$ cat src/rtl/enemy_spawn_controller.sv
// Spawn/update sequencer for the enemy position handler: LFSR spawn X, frame ticks, miss counting.
// Optional ENEMY_PAUSE_EN adds a pause input that freezes the frame counter while waiting.
module enemy_spawn_controller #(
  parameter int TICK_DIV   = 833333,
  parameter int X_MAX      = 151,
  parameter int MAX_MISS   = 5,
  parameter int SPAWN_STEP = 16
) (
  input  logic       clk,
  input  logic       reset,
  input  logic       start,
  input  logic       hit,
`ifdef ENEMY_PAUSE_EN
  input  logic       pause,
`endif
  input  logic       reachBottom,
  output logic       inResete,
  output logic       inUpdateE,
  output logic [7:0] enemyXInput,
  output logic [3:0] speedIn,
  output logic [3:0] missed,
  output logic       game_over,
  output logic [2:0] state_dbg
);
  typedef enum logic [2:0] {
    S_IDLE, S_SPAWN, S_WAIT, S_UPDATE, S_CHECK, S_OVER
  } state_t;

  localparam int TW = (TICK_DIV > 1) ? $clog2(TICK_DIV) : 1;
  localparam int SW = (SPAWN_STEP > 1) ? $clog2(SPAWN_STEP) : 1;
  localparam logic [TW-1:0] TICK_LAST  = TW'(TICK_DIV - 1);
  localparam logic [SW-1:0] SPAWN_LAST = SW'(SPAWN_STEP - 1);
  localparam logic [3:0]    MISS_LIMIT = 4'(MAX_MISS);

  state_t        state_q, state_d;
  logic [7:0]    lfsr_q, lfsr_d;
  logic [7:0]    x_q, x_d;
  logic [TW-1:0] tick_q, tick_d;
  logic [SW-1:0] spawn_q, spawn_d;
  logic [3:0]    speed_q, speed_d;
  logic [3:0]    missed_q, missed_d;
  logic          resete_q, resete_d;
  logic          update_q, update_d;
  logic          over_q, over_d;
  logic          pause_w;
  logic [7:0]    x_map;

`ifdef ENEMY_PAUSE_EN
  assign pause_w = pause;
`else
  assign pause_w = 1'b0;
`endif

  // Fold LFSR values above X_MAX back into the legal spawn range.
  assign x_map = (lfsr_q <= 8'(X_MAX)) ? lfsr_q : lfsr_q - 8'(X_MAX + 1);

  always_comb begin
    state_d  = state_q;
    lfsr_d   = {lfsr_q[6:0], lfsr_q[7] ^ lfsr_q[5] ^ lfsr_q[4] ^ lfsr_q[3]};
    x_d      = x_q;
    tick_d   = tick_q;
    spawn_d  = spawn_q;
    speed_d  = speed_q;
    missed_d = missed_q;

    if (state_q == S_SPAWN) begin
      tick_d = '0;
      if (spawn_q == SPAWN_LAST) begin
        spawn_d = '0;
        if (speed_q != 4'd3) speed_d = speed_q + 4'd1;
      end else begin
        spawn_d = spawn_q + SW'(1);
      end
    end

    if (!start && state_q != S_OVER) begin
      state_d = S_IDLE;
    end else begin
      case (state_q)
        S_IDLE:   state_d = S_SPAWN;
        S_SPAWN:  state_d = S_WAIT;
        S_WAIT: begin
          if (hit) begin
            state_d = S_SPAWN;
          end else if (!pause_w) begin
            if (tick_q == TICK_LAST) begin
              tick_d  = '0;
              state_d = S_UPDATE;
            end else begin
              tick_d = tick_q + TW'(1);
            end
          end
        end
        S_UPDATE: state_d = S_CHECK;
        S_CHECK: begin
          // A hit in the same cycle as reachBottom means the enemy was destroyed.
          if (hit) begin
            state_d = S_SPAWN;
          end else if (reachBottom) begin
            missed_d = missed_q + 4'd1;
            state_d  = (missed_d == MISS_LIMIT) ? S_OVER : S_SPAWN;
          end else begin
            state_d = S_WAIT;
          end
        end
        S_OVER: begin
          if (!start) begin
            state_d  = S_IDLE;
            missed_d = '0;
            spawn_d  = '0;
            speed_d  = 4'd1;
          end
        end
        default:  state_d = S_IDLE;
      endcase
    end

    if (state_d == S_SPAWN && state_q != S_SPAWN) x_d = x_map;
    resete_d = (state_d == S_SPAWN);
    update_d = (state_d == S_UPDATE);
    over_d   = (state_d == S_OVER);
  end

  always_ff @(posedge clk or posedge reset) begin
    if (reset) begin
      state_q  <= S_IDLE;
      lfsr_q   <= 8'hA5;
      x_q      <= '0;
      tick_q   <= '0;
      spawn_q  <= '0;
      speed_q  <= 4'd1;
      missed_q <= '0;
      resete_q <= 1'b0;
      update_q <= 1'b0;
      over_q   <= 1'b0;
    end else begin
      state_q  <= state_d;
      lfsr_q   <= lfsr_d;
      x_q      <= x_d;
      tick_q   <= tick_d;
      spawn_q  <= spawn_d;
      speed_q  <= speed_d;
      missed_q <= missed_d;
      resete_q <= resete_d;
      update_q <= update_d;
      over_q   <= over_d;
    end
  end

  assign inResete    = resete_q;
  assign inUpdateE   = update_q;
  assign enemyXInput = x_q;
  assign speedIn     = speed_q;
  assign missed      = missed_q;
  assign game_over   = over_q;
  assign state_dbg   = state_q;

endmodule

$ cat config.mk
export PLATFORM = asap7
export DESIGN_NAME = enemy_spawn_controller
export DESIGN_NICKNAME = d
export VERILOG_FILES = /design/src/rtl/enemy_spawn_controller.sv
export SDC_FILE = /design/constraint.sdc
export NUM_CORES = 1
export LEC_CHECK = 0
export ABC_AREA = 1
export BUFFER_PORTS_ARGS = -buffer_cell BUFx4_ASAP7_75t_R
export CELL_PAD_IN_SITES_DETAIL_PLACEMENT = 1
export CELL_PAD_IN_SITES_GLOBAL_PLACEMENT = 1
export CORE_MARGIN = 2.5
export CORE_UTILIZATION = 35
export CORNER = TC
export CTS_CLUSTER_DIAMETER = 20
export DETAILED_ROUTE_END_ITERATION = 8
export PLACE_DENSITY = 0.72
export SLEW_MARGIN = 5
export SYNTH_ARGS = -nofsm -noshare
export SYNTH_HDL_FRONTEND = slang
export SYNTH_SLANG_ARGS = --single-unit
$ cat constraint.sdc
# times in ps, capacitances in fF
create_clock -name clk -period 315 [get_ports clk]
set_clock_uncertainty 10 [all_clocks]
set_input_delay 31.5 -clock clk [delete_from_list [all_inputs] [get_ports clk]]
set_output_delay 31.5 -clock clk [all_outputs]
set_load 5 [all_outputs]
==> impl_metrics.toml, run 1 <==
[global_routing]
overflow = 0
grt_max_degree = 35
grt_usage = 0.0421
grt_pass1_wl_mm = 1.49
grt_pass1_vias = 3140

[hold_path]
hp-class = "input port to register"

[setup_path]
critical_path_arrival_ps = 343
crit_type = "register to register"
cp_cell_sequence = "BUFx3 > NAND2x1 > NOR2x1 > AND3x1 > AO21x2 > INVx3 > NAND3x2 > OAI21x1 > NAND2x1"
critPathMaxStageDelay_ps = 82
worstSetupEndpointType = "register"
cp_common_cell = "NAND2x1"
cp_max_fo = 5
worst_path_max_delay_cell = "DFFASRHQNx1"
crit_required_ps = 350
cp-start-kind = "register"

[cells_and_area]
num_antenna_cells = 0
utilization = 0.455
fillers = 867
layout_common_cells = "INVx1 (61), DFFASRHQNx1 (54), TIEHIx1 (54)"
ff_latch_area_sq_um = 20.5
layout.nets = 462
area_growth_pct = 24.5
drive_gt1_frac = 0.264
multi_input_area_sq_um = 22.8
final_common_cell = "INVx1"

[logic_synthesis]
ys_warn_count = 1
yosys.area.top_type = "DFFASRHQNx1"
synthCells = 339
syn_avg_cell_area_sq_um = 0.137
ys_types = 35
synth_top_area_frac = 0.442
ys_ff_latch = 54
syn_area_sq_um = 46.3
synth_area_leaders = "DFFASRHQNx1 (44%), NAND2x1 (8.9%), NOR2x1 (6.0%)"
yosysSeqAreaShare = 0.442

[clock_tree]
cts_sinks = 54
cts-root-buf = "BUFx4"
insertion_delay_ps = 63
clockBufferDepth = 2
cts.reportedPaths.clkPinSlew_ps = 32
cts_max_level = 2
cts_buffers = 5
cts_tree = "done"

[placed_design]
place_congestion = 0.526
port_buffers = 26
place_hpwl_microns = 729

[sta]
fin_crit_sh = 0.978
fmax_ghz = 3.25
report.final.setup_viol = 0
tightest_slew_ps = 158
hold_viol_final = 0
slew_headroom = 0.505
post-route-min-period_ps = 308
slew_violations = 0

[route]
detailroute.via_count = 3144
first_pass_iters = 3
m3_length_microns = 503
wirelength_microns = 927
wl_m2_microns = 346
drt_iter0_drc = 35
drc_errors = 0
wl_m4_microns = 52
vias_per_cell = 5.82
ant_nets = 0
wire_per_inst_microns = 1.72

[floorplanning]
dieArea_sq_um = 272
die_x_microns = 16.5
io_pins = 27
die_h_microns = 16.5
core_sq_um = 127
rows = 41
start_util = 0.365

[run]
maxCapViolations = 0

[pwr]
p_int_uw = 285
power_frac_seq = 0.374
power_leakage_nw = 43.9
swShare = 0.435
cellPowerDensity_nw_per_um2 = 8760
power_switching_uw = 220
power_uw = 505
combPwrFrac = 0.414
p_clk_frac = 0.212
ir_drop_v = 0.00290

[status]
outcome = "complete, no violations"
Yosys cell counts:
master	n
AOI22x1	2
NOR2x2	3
AND2x4	1
NOR3x2	1
OR2x2	3
DFFASRHQNx1	54
NOR3x1	1
NOR2x1	32
AND3x1	17
INVx3	2
OA21x2	6
AO21x1	9
NAND3x1	9
AND2x2	12
NAND3x2	1
TIEHIx1	1
OR4x1	2
AO22x1	3
AND3x2	2
BUFx6f	1
AOI21x1	9
BUFx2	1
NAND2x2	2
OR3x1	9
XOR2x1	1
AO21x2	1
XOR2x2	8
NAND2x1	47
INVx1	63
INVx4	2
OAI21x1	21
AOI211x1	1
AO32x1	7
AND4x1	2
INVx2	3
worst paths after layout:
| check | slack, ps | startpoint | to | depth (start not counted) |
|---|---|---|---|---|
| worst min register to register | 40 | lfsr_q[2] | lfsr_q[3] | 1 |
| max in group asynchronous | 185 | reset | lfsr_q[1] | 4 |
| worst min-delay path | 7 | start | speedIn[2] | 4 |
| worst max register to register | 7 | state_dbg[1] | enemyXInput[6] | 9 |
| min in group asynchronous | 15 | reset | lfsr_q[6] | 3 |
| worst max-delay path | 7 | state_dbg[1] | enemyXInput[6] | 9 |
stage by stage:
stage	TNS, ps	worst slack, ps	instance area, sq um	hold slack [ps]	cells
floorplan	-17.3	-5.34	48.6	38.2	392
global placement	0	9.68	55.7	42.1	523
detailed placement	0	0.567	55.7	43.0	523
CTS	0	0.753	56.6	5.25	532
global route	-12.9	-3.00	57.6	4.53	540
finish	0	6.93	57.6	6.84	540
area by class of cell:
type                       count  area share
inverter                      70      0.0572
multi-input combinational    213       0.395
clock buffer                   5     0.00886
tap                           82      0.0415
tie                           54      0.0410
timing repair buffer          59      0.0959
sequential                    54       0.355
clock inverter                 3     0.00531
registers in the layout, summed over array words and instances, names as in the netlist:
signal and count:
speedIn 4, game_over 1, lfsr_q 8, inResete 1
enemyXInput 8, missed 4, state_dbg 3, spawn_q 4
inUpdateE 1, tick_q 20
kinds of logic (layout without fill, tap and decap cells):
family	after synthesis	after routing	synth area share
AND/OR/NAND/NOR	144	145	0.306
buffers and inverters	72	137	0.0750
AO/OA/AOI/OAI	59	59	0.144
flip-flops	54	54	0.442
XOR/XNOR	9	9	0.0315
other	1	54	0.000945
layer usage:
layer	vias to the layer above	global-route usage	part of all wire
M1	1250	-	-
M2	1792	0.0841	0.37
M3	78	0.0922	0.54
M4	24	0.0161	0.056
M5	0	0.0113	0.027
M6	0	0	0
M7	-	0	0
critical path: cells and delay by family, from the launching register on:
kind / cells / cell delay [ps]
flip-flops: 1 / 82
AO/OA/AOI/OAI: 2 / 47
AND/OR/NAND/NOR: 5 / 106
buffers and inverters: 2 / 44
power groups by stage:
stage | combinational (mW) | sequential, mW | clock [mW]
6_report | 0.209 | 0.189 | 0.107
4_1_cts | 0.205 | 0.189 | 0.110
5_1_grt | 0.220 | 0.191 | 0.117
2_1_floorplan | 0.145 | 0.195 | 0
3_3_place_gp | 0.202 | 0.193 | 0
3_5_place_dp | 0.204 | 0.194 | 0
repair_timing:
item	4_1_cts	5_1_grt
setup buffers	0	7
gates resized for setup	0	6
endpoints found under the setup margin	0	12
hold buffers	1	0
hold endpoints to repair	6	0
(Power assumes the default switching activity.)
==> inputs of run 2 (changes only) <==
--- a/config.mk
+++ b/config.mk
@@ -5,7 +5,6 @@
 export SDC_FILE = /design/constraint.sdc
 export NUM_CORES = 1
 export LEC_CHECK = 0
-export ABC_AREA = 1
 export BUFFER_PORTS_ARGS = -buffer_cell BUFx4_ASAP7_75t_R
 export CELL_PAD_IN_SITES_DETAIL_PLACEMENT = 1
 export CELL_PAD_IN_SITES_GLOBAL_PLACEMENT = 1
==> run 2 against run 1 <==
The run now ends with negative hold slack, negative setup slack unresolved. Worst hold slack got worse by 7.8 ps. Clock-buffer cell count increased by 1. First-iteration DRC count increased to 2.7 times the previous value. Via count increased by 1.5%. Total power decreased by 2.7%. Clock power rose by 6%. Final cell count down 4.4%. Critical path depth is 2 lower. Critical endpoint is now tick_q[13]. Highest routed layer unchanged.
==> impl_metrics.toml, run 2 <==
[status]
outcome = "complete, but fails checks"
violations = "negative hold slack, negative setup slack"

[logic_synthesis]
ys_warn_count = 1
syn_avg_cell_area_sq_um = 0.141
ys_ff_latch = 54
synth_comb_area_leader = "simple AND/OR/NAND/NOR gates"
synth-simple-area-share = 0.244
synth-async-reset-ratio = 1.00
synthCells = 296
yosysSeqAreaShare = 0.489
synth_top_area_frac = 0.489
synth_ff_type = "DFFASRHQNx1"
synth_most_common_cell = "DFFASRHQNx1"
synthAdderAreaFrac = 0
synth_area_leaders = "DFFASRHQNx1 (49%), INVx1 (5.3%), AO21x1 (4.8%)"
ys_top_cells_by_count = "DFFASRHQNx1 (54), INVx1 (51), AO21x1 (23)"
yosys.area.top_type = "DFFASRHQNx1"
synth_xor_area_frac = 0.0307
ys_types = 31
syn_area_sq_um = 41.8
synth_compound_area_frac = 0.167

[pwr]
power_leakage_nw = 48.0
ir_drop_v = 0.00479
swShare = 0.381
p_int_uw = 304
combPwrFrac = 0.386
power_switching_uw = 187
power_frac_seq = 0.383
p_clk_frac = 0.231
cellPowerDensity_nw_per_um2 = 8850

[route]
first_pass_iters = 2
vias_per_cell = 6.19
drt_iter0_drc = 95
detailroute.via_count = 3192
wire_per_inst_microns = 1.84
wirelength_microns = 947
ant_nets = 0
drc_errors = 0

[sta]
tightest_slew_ps = 103
post-route-min-period_ps = 346
slew_violations = 0
slew_headroom = 0.678
report.final.setup_viol = 18
fmax_ghz = 2.89
whs_ps = -0.964
hold_viol_final = 2
rsz0062_at_grt = "true"
setup_ws_ps = -30.7
fin_crit_sh = 1.10

[setup_path]
cp_cell_sequence = "OR4x2 > BUFx3 > OR3x1 > OR5x1 > OR4x1 > XOR2x2 > AND2x2"
worst_path_max_delay_cell = "DFFASRHQNx1"
crit_type = "register to register"
cp-start-kind = "register"
critical_path_arrival_ps = 381
worstSetupEndpointType = "register"
cp_max_fo = 5
critPathMaxStageDelay_ps = 66
crit_required_ps = 350

[cells_and_area]
fin_area_sq_um = 55.5
layout_common_cells = "DFFASRHQNx1 (54), TIEHIx1 (54), BUFx3 (53)"
drive_gt1_frac = 0.365
largest-register = "tick_q"
utilization = 0.486
layout.nets = 442
num_antenna_cells = 0
largest_reg_flops = 20
area_growth_pct = 32.7

[floorplanning]
dieArea_sq_um = 254
start_util = 0.366
io_pins = 27
core_sq_um = 114
rows = 39
die_x_microns = 15.9
die_h_microns = 15.9

[global_routing]
overflow = 0
grt_usage = 0.0459
grt_max_degree = 25
grt_pass1_vias = 3048
grt_pass1_wl_mm = 1.53

[hold_path]
hp-class = "input port to asynchronous set/reset pin"

[clock_tree]
cts_sinks = 54
cts_buffers = 5
cts-root-buf = "BUFx4"
cts_max_level = 2
cts_tree = "done"
clockBufferDepth = 2
cts.reportedPaths.clkPinSlew_ps = 33
insertion_delay_ps = 61

[placed_design]
place_congestion = 0.550
place_hpwl_microns = 731
port_buffers = 26
placed_area_sq_um = 53.0

[run]
maxCapViolations = 0
==> run 2: worst paths after layout <==
check | startpoint | to | slack (ps) | cells after the start
min reg2reg | lfsr_q[2] | lfsr_q[3] | 38 | 1
max | tick_q[0] | tick_q[13] | -31 | 7
min | reset | enemyXInput[0] | -1 | 3
max in group asynchronous | reset | tick_q[14] | 198 | 4
max reg2reg | tick_q[0] | tick_q[13] | -31 | 7
min in group clk | start | state_dbg[1] | 9 | 3
==> run 2: power by group through the flow <==
| stage | registers [mW] | clock network [mW] | logic [mW] |
|---|---|---|---|
| detailed placement | 0.193 | 0 | 0.186 |
| floorplan | 0.191 | 0 | 0.129 |
| global placement | 0.193 | 0 | 0.185 |
| CTS | 0.188 | 0.115 | 0.190 |
| global route | 0.190 | 0.122 | 0.199 |
| finish | 0.188 | 0.113 | 0.189 |
==> run 2: area by class of cell <==
type,instances,area [sq um]
Tap cell,78,2.27
Tie cell,54,2.36
Clock inverter,2,0.204
Inverter,51,2.29
Clock buffer,6,0.685
Fill cell,782,58.8
Sequential cell,54,20.5
Timing Repair Buffer,88,8.53
Multi-Input combinational cell,183,18.7
==> run 2: per-layer routing <==
layer  vias up  wire length, microns  part of all wire  global-route usage
M7           -                     0                 0                   0
M6           0                     0                 0                   0
M5           0                    12             0.013             0.00845
M4          16                    77             0.081              0.0186
M3         122                   471              0.50              0.0912
M2        1804                   385              0.41               0.105
M1        1250                     -                 -                   -
==> run 2: stage by stage <==
| stage | setup TNS [ps] | instances | setup slack [ps] | hold WS [ps] | power (mW) |
|---|---|---|---|---|---|
| 3_3_place_gp | -133 | 494 | -26.0 | 40.2 | 0.378 |
| 3_5_place_dp | -163 | 494 | -30.5 | 39.9 | 0.380 |
| 2_1_floorplan | -161 | 349 | -55.6 | 32.2 | 0.320 |
| 4_1_cts | -182 | 506 | -28.7 | 0.415 | 0.493 |
| 5_1_grt | -381 | 516 | -38.6 | 1.48 | 0.511 |
| 6_report | -231 | 516 | -30.7 | -0.964 | 0.491 |
==> run 2: critical path: cells and delay by family (launching register included) <==
| family | cells | cell delay, ps |
|---|---|---|
| simple gates | 5 | 198 |
| flops | 1 | 66 |
| xor+xnor | 1 | 34 |
| buf+inv | 1 | 24 |
==> run 2: timing repair <==
item	in CTS	in global routing
setup endpoints to repair	18	28
pin swaps	4	10
endpoints found under the hold margin	19	0
setup buffers	3	9
hold buffers	1	0
gates resized for setup	2	7
gates cloned	0	1
==> run 2: kinds of logic (layout without fill, tap and decap cells) <==
group,after synthesis,count (layout)
other cells,1,54
flops,54,54
compound gates,66,66
xor+xnor,8,8
buf+inv,59,147
simple gates,108,109
